$ cat src/rtl/disp_pkg.sv
// Shared constants and digit-selection helper for the multiplexed BCD display scanner.
// The blank code matches the downstream seven-segment decoder's all-segments-off default.
package disp_pkg;

   localparam int unsigned N_DIGITS = 4;
   localparam int unsigned DATA_W   = 4 * N_DIGITS;
   localparam int unsigned SLOT_W   = $clog2(N_DIGITS);

   localparam logic [3:0]          BLANK_CODE = 4'hF;
   localparam logic [N_DIGITS-1:0] AN_OFF     = 4'b1111;

   typedef logic [SLOT_W-1:0] slot_t;

   // Code presented for one scan slot; a digit is a leading zero only if it and
   // every more-significant digit are zero. Digit 0 is always shown.
   function automatic logic [3:0] slot_code(input logic [DATA_W-1:0] value,
                                            input slot_t             slot,
                                            input logic              blank_lz);
      logic [3:0] nib;
      logic       lead_zero;
      nib = value[{slot, 2'b00} +: 4];
      unique case (slot)
         2'd3:    lead_zero = (value[15:12] == 4'h0);
         2'd2:    lead_zero = (value[15:8] == 8'h00);
         2'd1:    lead_zero = (value[15:4] == 12'h000);
         default: lead_zero = 1'b0;
      endcase
      return (blank_lz && lead_zero) ? BLANK_CODE : nib;
   endfunction

endpackage

$ cat src/rtl/scan_tick_gen.sv
// Free-running prescaler for the display scan: pulses tick for one cycle every
// PRESCALE clocks, on the cycle where the counter sits at its terminal value.
module scan_tick_gen #(
   parameter int unsigned PRESCALE = 50000
) (
   input  logic clk,
   input  logic rst_n,
   output logic tick
);

   localparam int unsigned CW = (PRESCALE > 1) ? $clog2(PRESCALE) : 1;
   localparam logic [CW-1:0] CNT_LAST = CW'(PRESCALE - 1);

   logic [CW-1:0] cnt_q, cnt_d;

   always_comb begin
      tick  = (cnt_q == CNT_LAST);
      cnt_d = tick ? '0 : cnt_q + CW'(1);
   end

   always_ff @(posedge clk or negedge rst_n) begin
      if (!rst_n) begin
         cnt_q <= '0;
      end else begin
         cnt_q <= cnt_d;
      end
   end

endmodule

$ cat src/rtl/bcd_scan_driver.sv
// Four-digit multiplexed display scanner: double-buffered packed-BCD value, one digit per
// scan slot on digit_code with matching active-low enable, optional leading-zero blanking.
module bcd_scan_driver
   import disp_pkg::*;
#(
   parameter int unsigned PRESCALE = 50000
) (
   input  logic                clk,
   input  logic                rst_n,
   input  logic                load_valid,
   output logic                load_ready,
   input  logic [DATA_W-1:0]   load_data,
   input  logic                blank_lz,
   output logic [3:0]          digit_code,
   output logic [N_DIGITS-1:0] an_n
);

   logic                tick;
   logic                frame_end;
   logic                accept;

   logic [DATA_W-1:0]   display_q, display_d;
   logic [DATA_W-1:0]   pending_q, pending_d;
   logic                pending_full_q, pending_full_d;
   slot_t               idx_q, idx_d;
   logic [3:0]          code_q, code_d;
   logic [N_DIGITS-1:0] an_q, an_d;

   scan_tick_gen #(
      .PRESCALE (PRESCALE)
   ) u_tick (
      .clk   (clk),
      .rst_n (rst_n),
      .tick  (tick)
   );

   always_comb begin
      display_d      = display_q;
      pending_d      = pending_q;
      pending_full_d = pending_full_q;
      idx_d          = tick ? idx_q + slot_t'(1) : idx_q;

      frame_end = tick && (idx_q == slot_t'(N_DIGITS - 1));
      accept    = load_valid && !pending_full_q;

      // accept needs an empty buffer and commit needs a full one, so they never collide
      if (accept) begin
         pending_d      = load_data;
         pending_full_d = 1'b1;
      end else if (frame_end && pending_full_q) begin
         display_d      = pending_q;
         pending_full_d = 1'b0;
      end

      // Outputs follow next-state so the slot and new frame appear on the same edge
      an_d   = ~(N_DIGITS'(1) << idx_d);
      code_d = slot_code(display_d, idx_d, blank_lz);
   end

   always_ff @(posedge clk or negedge rst_n) begin
      if (!rst_n) begin
         display_q      <= '0;
         pending_q      <= '0;
         pending_full_q <= 1'b0;
         idx_q          <= '0;
         code_q         <= BLANK_CODE;
         an_q           <= AN_OFF;
      end else begin
         display_q      <= display_d;
         pending_q      <= pending_d;
         pending_full_q <= pending_full_d;
         idx_q          <= idx_d;
         code_q         <= code_d;
         an_q           <= an_d;
      end
   end

   assign load_ready = !pending_full_q;
   assign digit_code = code_q;
   assign an_n       = an_q;

endmodule

$ cat config.mk
export PLATFORM = ihp-sg13g2
export DESIGN_NAME = bcd_scan_driver
export DESIGN_NICKNAME = d
export VERILOG_FILES = /design/src/rtl/disp_pkg.sv /design/src/rtl/scan_tick_gen.sv /design/src/rtl/bcd_scan_driver.sv
export SDC_FILE = /design/constraint.sdc
export NUM_CORES = 1
export LEC_CHECK = 0
export BUFFER_PORTS_ARGS = -buffer_cell sg13g2_buf_2
export CORE_MARGIN = 20
export CORE_UTILIZATION = 37
export DETAILED_ROUTE_END_ITERATION = 7
export GPL_ROUTABILITY_DRIVEN = 0
export REMOVE_ABC_BUFFERS = 1
export SLEW_MARGIN = 20
export SYNTH_ARGS = -nofsm -noshare
export SYNTH_HDL_FRONTEND = slang
export SYNTH_SLANG_ARGS = --single-unit
$ cat constraint.sdc
create_clock -name clk -period 4.3 [get_ports clk]
set_clock_uncertainty 0.2 [all_clocks]
set_input_delay 0.43 -clock clk [delete_from_list [all_inputs] [get_ports clk]]
set_output_delay 0.43 -clock clk [all_outputs]
set_load 0.05 [all_outputs]
==> tab_implementation.tex, run 1 <==
\begin{tabular}{lr}
\hline
Metric & Value \\
\hline
\multicolumn{2}{l}{\textbf{CTS}} \\
\quad Setup bufs post-CTS & 0 \\
\quad CTS Hold Buffers Added & 0 \\
\quad Clock sink count & 59 \\
\quad Clock transition at the registers of the reported paths & 0.03 ns \\
\quad CTS H-tree lvls & 4 \\
\quad Post-CTS Resized & 0 \\
\quad TritonCTS clock tree & done \\
\quad Clock root buffer master & buf\_4 \\
\quad Buffers from clock root to sink, at most & 2 \\
\quad Worst-Skew Late Latency & 0.32 ns \\
\quad Clock buffers created by TritonCTS & 17 \\
\multicolumn{2}{l}{\textbf{Status}} \\
\quad Outcome & complete, but fails checks \\
\quad Violated checks & max-fanout violations \\
\multicolumn{2}{l}{\textbf{Min path}} \\
\quad Endpoint of the worst hold path & u\_tick.cnt\_q[3] \\
\quad Cell count of the worst hold path & 1 \\
\quad Hold Crit Class & register to register \\
\quad Worst min-delay path startpoint & u\_tick.cnt\_q[3] \\
\multicolumn{2}{l}{\textbf{STA}} \\
\quad Maximum operating frequency & 0.514 GHz \\
\quad Count of final max-slew check failures & 0 \\
\quad Actual slew at the worst max-slew pin & 0.272 ns \\
\quad Relative slew margins & 89.2\% \\
\quad Total negative setup slack & 0 ns \\
\quad Minimum period implied by the final worst setup slack & 1.95 ns \\
\quad RSZ-0062 raised after global routing & no \\
\quad Number of max-fanout violations in the final report & 1 \\
\quad Post-layout worst setup margin & 2.35 ns \\
\quad Final setup violation count & 0 \\
\quad Final hold violation count & 0 \\
\quad Post-route clock period utilization & 45.2\% \\
\multicolumn{2}{l}{\textbf{Critical path}} \\
\quad Start-to-end type of the worst setup path & register to register \\
\quad Worst setup EP type & register \\
\quad Data required time at the worst endpoint & 4.30 ns \\
\quad Origin of the worst setup path & u\_tick.cnt\_q[0] \\
\quad Data arrival time of the worst path & 1.95 ns \\
\quad Register-to-Register Path Depth & 7 \\
\quad Flop2flop setup slack & 2.35 ns \\
\quad Worst Path Max Fanout & 8 \\
\quad R2r endpoint & digit\_code[2] \\
\quad Type of origin of the critical path & register \\
\quad Start of the worst register-to-register path & u\_tick.cnt\_q[0] \\
\multicolumn{2}{l}{\textbf{Global route}} \\
\quad Initial antenna violation count & 0 \\
\quad Maximum number of pins on one net before global-route repair & 17 \\
\quad Via count of the first global-routing pass & 1878 \\
\quad All-layer global routing usage & 4.41\% \\
\quad Overall overflow remaining after global route & 0 \\
\quad Global-route wire length before repair & 11600 µm \\
\multicolumn{2}{l}{\textbf{Route}} \\
\quad Number of nets with antenna violations after routing & 0 \\
\quad Residual DRC count & 0 \\
\quad Detailed Route WL & 7160 µm \\
\quad Mean routed wirelength per cell & 25.5 µm \\
\quad DRT iter0 DRCs & 73 \\
\quad Ratio of routed vias to standard cells & 5.92 \\
\quad DR vias & 1664 \\
\quad Number of detailed-route iterations in the first pass & 3 \\
\multicolumn{2}{l}{\textbf{Power and ir drop}} \\
\quad Switching pwr & 0.000166 W \\
\quad Switching share of power & 13.9\% \\
\quad Sequential share of power & 61.9\% \\
\quad Combinational share of power & 1.6\% \\
\quad Cell leakage power & 497 nW \\
\quad Max rail drop VDD & 3520 µV \\
\quad Clock group share of total power & 36.4\% \\
\quad Cell-internal power & 0.00103 W \\
\quad Power per Cell Area & 208 nW/µm² \\
\multicolumn{2}{l}{\textbf{Die}} \\
\quad TAP cells & 0 \\
\quad Number of top-level pins & 29 \\
\quad Die Area & 24600 µm² \\
\quad Total number of placement rows & 30 \\
\quad Floorplan die width & 157 µm \\
\quad Core box area & 13200 µm² \\
\quad Die H & 157 µm \\
\quad Initial Util & 38.2\% \\
\multicolumn{2}{l}{\textbf{Cells and area}} \\
\quad Fill cell count & 788 \\
\quad Share of post-route cells with drive strength above 1 & 17.1\% \\
\quad Final Net Count & 298 \\
\quad Count of inserted antenna diode cells & 0 \\
\quad Area growth from synthesis to layout & 13.8\% \\
\quad Final design utilization & 43.4\% \\
\quad Final standard cell area without fillers & 5740 µm² \\
\multicolumn{2}{l}{\textbf{Yosys}} \\
\quad Synthesis warning total & 1 \\
\quad Count of cell types in the netlist & 30 \\
\quad Main flop type after synthesis & dfrbpq\_1 \\
\quad Main combinational cell family by area after synthesis & multiplexers \\
\quad Synthesized-area fraction occupied by and/or/nand/nor cells & 11.3\% \\
\quad Mux cell area share after synthesis & 21.4\% \\
\quad Synthesized-area fraction occupied by ao, oa, aoi and oai cells & 1.80\% \\
\quad Post-synthesis instance area & 5050 µm² \\
\quad Number of standard cells after synthesis & 222 \\
\quad Sequential cell area fraction in the yosys report & 57.2\% \\
\quad Avg Synthesized Cell Area & 22.7 µm² \\
\quad XOR/XNOR share of the synthesized area & 4.60\% \\
\quad Number of register bits inferred by synthesis & 59 \\
\multicolumn{2}{l}{\textbf{Placed design}} \\
\quad Post-DP Area & 5330 µm² \\
\quad Detailed-placement wirelength estimate & 5400 µm \\
\quad Worst Setup Slack post-DPL & 2.32 ns \\
\quad Number of input and output port buffers inserted & 28 \\
\multicolumn{2}{l}{\textbf{Flow run}} \\
\quad Total of max-cap violations & 0 \\
\hline
\end{tabular}
-- power by group through the flow --
stage / combinational [W] / clock, W / sequential, W
CTS: 0.0000201 / 0.000447 / 0.000741
global route: 0.0000220 / 0.000465 / 0.000741
global placement: 0.0000198 / 0 / 0.000748
finish: 0.0000197 / 0.000436 / 0.000741
detailed placement: 0.0000198 / 0 / 0.000748
floorplan: 0.00000545 / 0 / 0.000747
-- layer usage --
layer | track usage [%] | routed length, µm | vias up
Metal1 | - | - | 934
Metal2 | 10.4 | 3710 | 728
Metal3 | 7.52 | 3440 | 2
Metal4 | 0 | 5 | 0
Metal5 | 0 | 0 | -
-- cells in the mapped netlist, types with 4 or more instances --
library cell | n | share of area, %
nor2_1 | 15 | 2.2
xnor2_1 | 13 | 3.7
o21ai_1 | 4 | 0.72
nor2b_1 | 5 | 0.90
buf_1 | 4 | 0.57
nand2_1 | 10 | 1.4
mux2_1 | 49 | 18
nand4_1 | 5 | 1.1
inv_1 | 14 | 1.5
dfrbpq_1 | 59 | 57
mux4_1 | 5 | 3.8
nor3_1 | 4 | 0.72
or2_1 | 4 | 0.72
-- logic make-up (layout without fill, tap and decap cells) --
group	Yosys count	count (layout)
xor+xnor	16	16
mux	54	54
flops	59	59
compound gates	9	9
buf+inv	23	82
simple gates	61	61
-- final cells by class --
class / instances / area [µm²] / area share (%)
multi-input cells: 140 / 1970 / 34.4
flip-flops and latches: 59 / 2890 / 50.3
repair buffers: 46 / 385 / 6.70
clock inverters: 5 / 27.2 / 0.474
clock buffers: 17 / 392 / 6.82
inverters: 14 / 76.2 / 1.33
-- registers in the layout, indices dropped and copies added, names as in the netlist --
register and flops:
display_q 16, an_n 4, digit_code 4, u_tick.cnt_q 16, pending_full_q 1, idx_q 2
pending_q 16
-- critical path: stages, from the launching register on --
cell	delay, ns
dfrbpq_1	0.22
and4_2	0.22
nand4_1	0.23
nor3_2	0.28
buf_1	0.25
nand2_2	0.07
a221oi_1	0.25
nor2_1	0.09
-- placed cells by master, fill, tap and decap left out --
cell type / synthesis / layout
and3_1: 3 / 3
nand2b_1: 1 / 1
or3_1: 2 / 2
buf_4: 1 / 1
nand2_2: 1 / 1
nand2_1: 10 / 10
a21o_1: 1 / 1
nor2b_1: 5 / 5
or4_1: 3 / 3
inv_1: 14 / 19
and4_2: 1 / 1
o21ai_1: 4 / 4
mux2_1: 49 / 49
buf_1: 4 / 18
xnor2_1: 13 / 13
nor3_2: 1 / 1
mux4_1: 5 / 5
or2_1: 4 / 4
dfrbpq_1: 59 / 59
buf_8: 2 / 16
xor2_1: 3 / 3
nor4_1: 2 / 2
nand3_1: 3 / 3
a21oi_1: 3 / 3
buf_2: 2 / 28
nor2_1: 15 / 15
a221oi_1: 1 / 1
and2_1: 1 / 1
nor3_1: 4 / 4
nand4_1: 5 / 5
-- through the flow --
step | std cells | total power (W) | hold slack, ns
floorplan | 213 | 0.000752 | 0.0635
global placement | 259 | 0.000767 | 0.0781
detailed placement | 259 | 0.000768 | 0.0783
CTS | 281 | 0.00121 | 0.0707
global route | 281 | 0.00123 | 0.0551
finish | 281 | 0.00120 | 0.0881
-- how the worst max path moves through the flow --
| stage | slack (ns) | cells past startpoint | endpoint |
|---|---|---|---|
| after floorplan | 2.42 | 6 | digit_code[0] |
| after global placement | 2.38 | 7 | digit_code[2] |
| after detailed placement | 2.32 | 7 | digit_code[0] |
| after CTS | 2.31 | 7 | digit_code[2] |
| after global routing | 2.16 | 7 | digit_code[2] |
| final | 2.35 | 7 | digit_code[2] |
(Power assumes the default switching activity.)
==> run 2: changes to the inputs <==
Clock period 4.3 ns to 1.61 ns, I/O delays scaled along.
==> tab_implementation.tex, run 2 (synthesized netlist as in run 1, its figures left out) <==
\begin{tabular}{lr}
\hline
Metric & Value \\
\hline
\multicolumn{2}{l}{\textbf{CTS}} \\
\quad Clock root buffer master & buf\_4 \\
\quad Clock buffers created by TritonCTS & 17 \\
\quad CTS H-tree lvls & 4 \\
\quad TritonCTS clock tree & done \\
\quad Clock sink count & 59 \\
\quad Buffers from clock root to sink, at most & 2 \\
\quad Clock transition at the registers of the reported paths & 0.03 ns \\
\quad Worst-Skew Late Latency & 0.33 ns \\
\multicolumn{2}{l}{\textbf{Cells and area}} \\
\quad Final Net Count & 337 \\
\quad Final Instance Count excl. Fillers & 320 \\
\quad Share of post-route cells with drive strength above 1 & 20.0\% \\
\quad Fill cell count & 754 \\
\quad Final standard cell area without fillers & 6290 µm² \\
\quad Count of inserted antenna diode cells & 0 \\
\quad Largest registers ranked by flip-flop count & display\_q x16, pending\_q x16, u\_tick.cnt\_q x16 \\
\quad Leading cell types in the layout, fill and taps excluded & 59 x dfrbpq\_1, 49 x mux2\_1, 36 x buf\_2 \\
\quad Most common cell after layout, fill and taps aside & dfrbpq\_1 \\
\quad Final design utilization & 47.5\% \\
\quad Area growth from synthesis to layout & 24.5\% \\
\multicolumn{2}{l}{\textbf{Min path}} \\
\quad Hold Crit Class & primary input to register \\
\quad Worst min-delay path startpoint & blank\_lz \\
\multicolumn{2}{l}{\textbf{Route}} \\
\quad DR vias & 1826 \\
\quad Detailed Route WL & 7640 µm \\
\quad Ratio of routed vias to standard cells & 5.71 \\
\quad Mean routed wirelength per cell & 23.9 µm \\
\quad DRT iter0 DRCs & 69 \\
\quad Number of nets with antenna violations after routing & 0 \\
\quad Number of detailed-route iterations in the first pass & 6 \\
\quad Residual DRC count & 0 \\
\multicolumn{2}{l}{\textbf{Critical path}} \\
\quad Type of origin of the critical path & register \\
\quad Data required time at the worst endpoint & 1.62 ns \\
\quad Start of the worst register-to-register path & u\_tick.cnt\_q[7] \\
\quad Flop2flop setup slack & 0.10 ns \\
\quad Start-to-end type of the worst setup path & register to register \\
\quad Origin of the worst setup path & u\_tick.cnt\_q[7] \\
\quad Data arrival time of the worst path & 1.52 ns \\
\quad Worst Path Max Fanout & 4 \\
\quad Worst setup EP type & register \\
\multicolumn{2}{l}{\textbf{Die}} \\
\quad Die H & 157 µm \\
\quad Die Area & 24600 µm² \\
\quad Core box area & 13200 µm² \\
\quad Number of top-level pins & 29 \\
\quad Floorplan die width & 157 µm \\
\quad Total number of placement rows & 30 \\
\quad Initial Util & 38.2\% \\
\quad TAP cells & 0 \\
\multicolumn{2}{l}{\textbf{STA}} \\
\quad Actual slew at the worst max-slew pin & 0.293 ns \\
\quad Post-route clock period utilization & 93.7\% \\
\quad Final setup violation count & 0 \\
\quad Final hold violation count & 0 \\
\quad Minimum period implied by the final worst setup slack & 1.51 ns \\
\quad Count of final max-slew check failures & 0 \\
\quad Maximum operating frequency & 0.663 GHz \\
\quad RSZ-0062 raised after global routing & no \\
\quad Relative slew margins & 88.3\% \\
\quad Number of max-fanout violations in the final report & 1 \\
\quad Post-layout worst setup margin & 0.101 ns \\
\multicolumn{2}{l}{\textbf{Global route}} \\
\quad Busiest metal layer after global routing & Metal2 \\
\quad Metal2 layer usage reported by global route & 11.3\% \\
\quad Initial antenna violation count & 0 \\
\quad Metal4 global-route usage & 0\% \\
\quad All-layer global routing usage & 4.65\% \\
\quad Overall overflow remaining after global route & 0 \\
\quad Global-route Metal3 utilization & 7.72\% \\
\quad Global-route wire length before repair & 12300 µm \\
\quad Via count of the first global-routing pass & 2008 \\
\quad Maximum number of pins on one net before global-route repair & 17 \\
\multicolumn{2}{l}{\textbf{Placed design}} \\
\quad Worst Setup Slack post-DPL & 0.0451 ns \\
\quad Post-DP Area & 5530 µm² \\
\quad Total instance count after detailed placement & 279 \\
\quad Number of input and output port buffers inserted & 28 \\
\quad Detailed-placement wirelength estimate & 5700 µm \\
\multicolumn{2}{l}{\textbf{Status}} \\
\quad Violated checks & max-fanout violations \\
\quad Outcome & complete, but fails checks \\
\multicolumn{2}{l}{\textbf{Power and ir drop}} \\
\quad Power per Cell Area & 513 nW/µm² \\
\quad Total power after layout & 0.00322 W \\
\quad Max rail drop VDD & 3140 µV \\
\quad Cell leakage power & 476 nW \\
\multicolumn{2}{l}{\textbf{Flow run}} \\
\quad Total of max-cap violations & 0 \\
\hline
\end{tabular}
-- run 2: repair_timing --
action | in CTS | in global routing
endpoints found under the hold margin | 21 | 0
gates resized for setup | 0 | 7
setup buffers | 0 | 1
hold buffers | 18 | 0
endpoints found under the setup margin | 0 | 18
-- run 2: path summary, 6_finish.rpt --
| check | endpoint | depth (start not counted) |
|---|---|---|
| max in group asynchronous | pending_q[12] | 4 |
| hold / removal | digit_code[1] | 6 |
| setup reg to reg | display_q[9] | 6 |
| hold reg to reg | u_tick.cnt_q[13] | 1 |
| min in group asynchronous | display_q[6] | 2 |
| setup / recovery | display_q[9] | 6 |
-- run 2: cell type report --
| type | count | area (µm²) | area share, % |
|---|---|---|---|
| sequential | 59 | 2890 | 46.0 |
| multi-input combinational | 140 | 1980 | 31.6 |
| timing repair buffer | 85 | 916 | 14.6 |
| clock buffer | 17 | 392 | 6.23 |
| inverter | 14 | 76.2 | 1.21 |
| clock inverter | 5 | 27.2 | 0.433 |
-- run 2: power breakdown --
part | total (W) | switching (W) | internal, W
Sequential | 0.00198 | 0.00000830 | 0.00197
Combinational | 0.0000817 | 0.0000308 | 0.0000508
Clock | 0.00116 | 0.000408 | 0.000756
-- run 2: metrics by stage --
step / hold WS, ns / setup TNS, ns
after detailed placement: 0.0845 / 0
final: 0.0457 / 0
after floorplan: 0.0580 / -2.85
after CTS: 0.0391 / 0
after global placement: 0.0798 / 0
after global routing: 0.0525 / 0
-- run 2: worst max-delay path: stages (launching register included) --
cell	delay, ns
dfrbpq_1	0.19
nand2b_1	0.11
or4_1	0.28
nor3_2	0.19
buf_2	0.15
buf_2	0.10
mux2_1	0.15
-- run 2: routing by layer --
layer,vias to the layer above,wire [µm]
Metal1,1020,-
Metal2,790,4060
Metal3,16,3540
Metal4,0,39
Metal5,-,0
==> run 3: changes to the inputs <==
Settings changed: SYNTH_HIERARCHICAL set to 1.
==> tab_implementation.tex, run 3 <==
\begin{tabular}{lr}
\hline
Metric & Value \\
\hline
\multicolumn{2}{l}{\textbf{STA}} \\
\quad Final setup violation count & 4 \\
\quad Final hold violation count & 0 \\
\quad RSZ-0062 raised after global routing & yes \\
\quad Post-route clock period utilization & 107\% \\
\quad Count of final max-slew check failures & 0 \\
\quad Number of max-fanout violations in the final report & 1 \\
\quad Post-layout worst setup margin & -0.111 ns \\
\quad Minimum period implied by the final worst setup slack & 1.72 ns \\
\quad Maximum operating frequency & 0.581 GHz \\
\quad Relative slew margins & 91.0\% \\
\quad Total negative setup slack & -0.415 ns \\
\quad Actual slew at the worst max-slew pin & 0.225 ns \\
\multicolumn{2}{l}{\textbf{Route}} \\
\quad Detailed Route WL & 7580 µm \\
\quad Sum of Metal3 wire segment lengths after detailed routing & 3520 µm \\
\quad Ratio of routed vias to standard cells & 5.63 \\
\quad Top Layer Used & Metal5 \\
\quad Wire length on Metal2 & 3930 µm \\
\quad Mean routed wirelength per cell & 22.8 µm \\
\quad Residual DRC count & 0 \\
\quad Number of nets with antenna violations after routing & 0 \\
\quad DR vias & 1870 \\
\quad DRT iter0 DRCs & 76 \\
\quad Detail Route Metal4 WL & 116 µm \\
\quad Number of detailed-route iterations in the first pass & 5 \\
\multicolumn{2}{l}{\textbf{Critical path}} \\
\quad Worst setup EP type & register \\
\quad Crit-path cells & nor4\_2 > nand3b\_1 > nor4\_2 > nand4\_1 > buf\_4 > mux2\_1 > nor4\_2 > o21ai\_1 > nor2b\_1 \\
\quad Worst Path Max Fanout & 7 \\
\quad Start-to-end type of the worst setup path & register to register \\
\quad Data arrival time of the worst path & 1.73 ns \\
\quad Critical path's most frequent cell & nor4\_2 \\
\quad Buffers \& Inverters on Critical Path & 1 \\
\quad Library cell contributing the largest single delay on the critical path & dfrbpq\_2 \\
\quad Data required time at the worst endpoint & 1.62 ns \\
\quad Top cell family by delay on the critical path & simple AND/OR/NAND/NOR gates \\
\quad Start of the worst register-to-register path & u\_tick/cnt\_q[4] \\
\quad Stage delay of the slowest cell on the critical path & 0.18 ns \\
\quad Total number of cells along the worst setup path & 9 \\
\quad Register-to-Register Path Depth & 9 \\
\quad Type of origin of the critical path & register \\
\quad Origin of the worst setup path & u\_tick/cnt\_q[4] \\
\multicolumn{2}{l}{\textbf{Die}} \\
\quad Total number of placement rows & 29 \\
\quad Die H & 155 µm \\
\quad TAP cells & 0 \\
\quad Number of top-level pins & 29 \\
\quad Die Area & 24000 µm² \\
\quad Floorplan die width & 155 µm \\
\quad Core box area & 12600 µm² \\
\quad Initial Util & 38.9\% \\
\multicolumn{2}{l}{\textbf{Power and ir drop}} \\
\quad Power per Cell Area & 532 nW/µm² \\
\quad Max rail drop VDD & 6180 µV \\
\quad Cell leakage power & 442 nW \\
\multicolumn{2}{l}{\textbf{CTS}} \\
\quad Clock buffers created by TritonCTS & 17 \\
\quad CTS H-tree lvls & 4 \\
\quad Clock sink count & 59 \\
\quad Worst-Skew Late Latency & 0.33 ns \\
\quad Buffers from clock root to sink, at most & 2 \\
\quad Clock transition at the registers of the reported paths & 0.03 ns \\
\quad TritonCTS clock tree & done \\
\quad Clock root buffer master & buf\_4 \\
\multicolumn{2}{l}{\textbf{Yosys}} \\
\quad Synth top area cells & dfrbpq\_1 59\%, mux2\_1 15\%, xnor2\_1 3.3\%, inv\_1 1.8\%, nand4\_1 1.8\% \\
\quad Post-synthesis instance area & 4900 µm² \\
\quad Library cell occupying the most area in the post-synthesis netlist & dfrbpq\_1 \\
\quad Yosys top cell area share & 59.0\% \\
\quad Top cells by instance count after synthesis & 59 x dfrbpq\_1, 41 x mux2\_1, 16 x inv\_1, 12 x nor2\_1, 11 x xnor2\_1 \\
\quad Main flop type after synthesis & dfrbpq\_1 \\
\quad Synthesis warning total & 4 \\
\quad Sequential cell area fraction in the yosys report & 59.0\% \\
\quad Avg Synthesized Cell Area & 22.4 µm² \\
\quad Dominant cell by count in the synthesized netlist & dfrbpq\_1 \\
\quad Count of cell types in the netlist & 25 \\
\quad Number of register bits inferred by synthesis & 59 \\
\quad Number of standard cells after synthesis & 219 \\
\multicolumn{2}{l}{\textbf{Min path}} \\
\quad Worst min-delay path startpoint & blank\_lz \\
\quad Cell count of the worst hold path & 5 \\
\quad Hold Crit Class & primary input to register \\
\multicolumn{2}{l}{\textbf{Global route}} \\
\quad All-layer global routing usage & 4.71\% \\
\quad Initial antenna violation count & 0 \\
\quad Global-route wire length before repair & 12600 µm \\
\quad Overall overflow remaining after global route & 0 \\
\quad Via count of the first global-routing pass & 2064 \\
\quad Maximum number of pins on one net before global-route repair & 17 \\
\multicolumn{2}{l}{\textbf{Status}} \\
\quad Outcome & complete, but fails checks \\
\quad Violated checks & max-fanout violations, negative setup slack \\
\multicolumn{2}{l}{\textbf{Cells and area}} \\
\quad Largest registers ranked by flip-flop count & display\_q x16, pending\_q x16, u\_tick/cnt\_q x16 \\
\quad Fill cell count & 704 \\
\quad Leading cell types in the layout, fill and taps excluded & 58 x dfrbpq\_1, 44 x buf\_1, 41 x mux2\_1 \\
\quad Area growth from synthesis to layout & 26.5\% \\
\quad Final standard cell area without fillers & 6190 µm² \\
\quad Count of inserted antenna diode cells & 0 \\
\quad Most common cell after layout, fill and taps aside & dfrbpq\_1 \\
\quad Share of post-route cells with drive strength above 1 & 18.1\% \\
\quad Final Net Count & 349 \\
\multicolumn{2}{l}{\textbf{Flow run}} \\
\quad Total of max-cap violations & 0 \\
\multicolumn{2}{l}{\textbf{Placed design}} \\
\quad Worst Setup Slack post-DPL & -0.279 ns \\
\quad Post-DP Area & 5400 µm² \\
\quad Number of input and output port buffers inserted & 28 \\
\quad Detailed-placement wirelength estimate & 5770 µm \\
\hline
\end{tabular}
## run 3: cell types whose count changed after synthesis, moves of 3 or more
cell,previous run,this run
and2_1,1,5
and3_1,3,0
mux2_1,49,41
mux4_1,5,2
nand3_1,3,6
nand3b_1,0,4
nand4_1,5,8
nor2_1,15,12
nor4_1,2,5
nor4_2,0,3
or2_1,4,0
xor2_1,3,6
## run 3: worst paths after layout
| kind | slack (ns) | endpoint |
|---|---|---|
| setup reg to reg | -0.11 | digit_code[2] |
| hold reg to reg | 0.12 | pending_q[6] |
| hold / removal | 0.01 | digit_code[0] |
| setup / recovery | -0.11 | digit_code[2] |
| min in group asynchronous | 0.23 | display_q[1] |
| max in group asynchronous | 0.51 | u_tick/cnt_q[10] |
## run 3: what timing repair did
item | 4_1_cts | 5_1_grt
pin swaps | 8 | 2
endpoints found under the setup margin | 6 | 11
hold endpoints to repair | 20 | 0
hold buffers | 19 | 0
resized for setup | 2 | 3
setup buffers | 8 | 2
cloned | 0 | 0
## run 3: where the power goes
part           internal [W]  switching, W
clock network      0.000755      0.000405
registers           0.00201     0.0000226
logic             0.0000722     0.0000343
total               0.00283      0.000462
## run 3: cell type report
cell class                      count  area, µm²  area share (%)
Sequential cell                    59       2890            46.7
Timing Repair Buffer              101        985            15.9
Clock inverter                      5       27.2           0.439
Multi-Input combinational cell    134       1810            29.2
Inverter                           16       87.1            1.41
Clock buffer                       17        392            6.33
## run 3: kinds of logic (layout without fill, tap and decap cells)
family / after synthesis / after routing / share of synthesized area (%)
xor+xnor: 17 / 17 / 5.04
simple gates: 64 / 64 / 12.8
compound gates: 10 / 10 / 2.15
flops: 59 / 59 / 59.0
buf+inv: 26 / 139 / 4.22
mux: 43 / 43 / 16.7
## run 3: stage by stage
step	power (W)	utilization [%]	std cells	hold slack, ns
4_1_cts	0.00332	49.3	333	0.00886
3_5_place_dp	0.00213	42.9	284	0.112
5_1_grt	0.00341	49.3	332	0.0254
3_3_place_gp	0.00212	42.9	284	0.115
6_report	0.00330	49.3	332	0.0105
2_1_floorplan	0.00207	-	209	0.0580
## run 3: tightest hold or removal path, delay by kind of cell
| kind | cells | cell delay, ns |
|---|---|---|
| AO/OA/AOI/OAI | 2 | 0.12 |
| buffers and inverters | 2 | 0.10 |
| AND/OR/NAND/NOR | 1 | 0.09 |
## run 3: per-layer routing
metal | up-vias | global-route usage [%]
Metal1 | 1037 | -
Metal2 | 810 | 11.4
Metal3 | 21 | 7.88
Metal4 | 2 | 0
Metal5 | - | 0
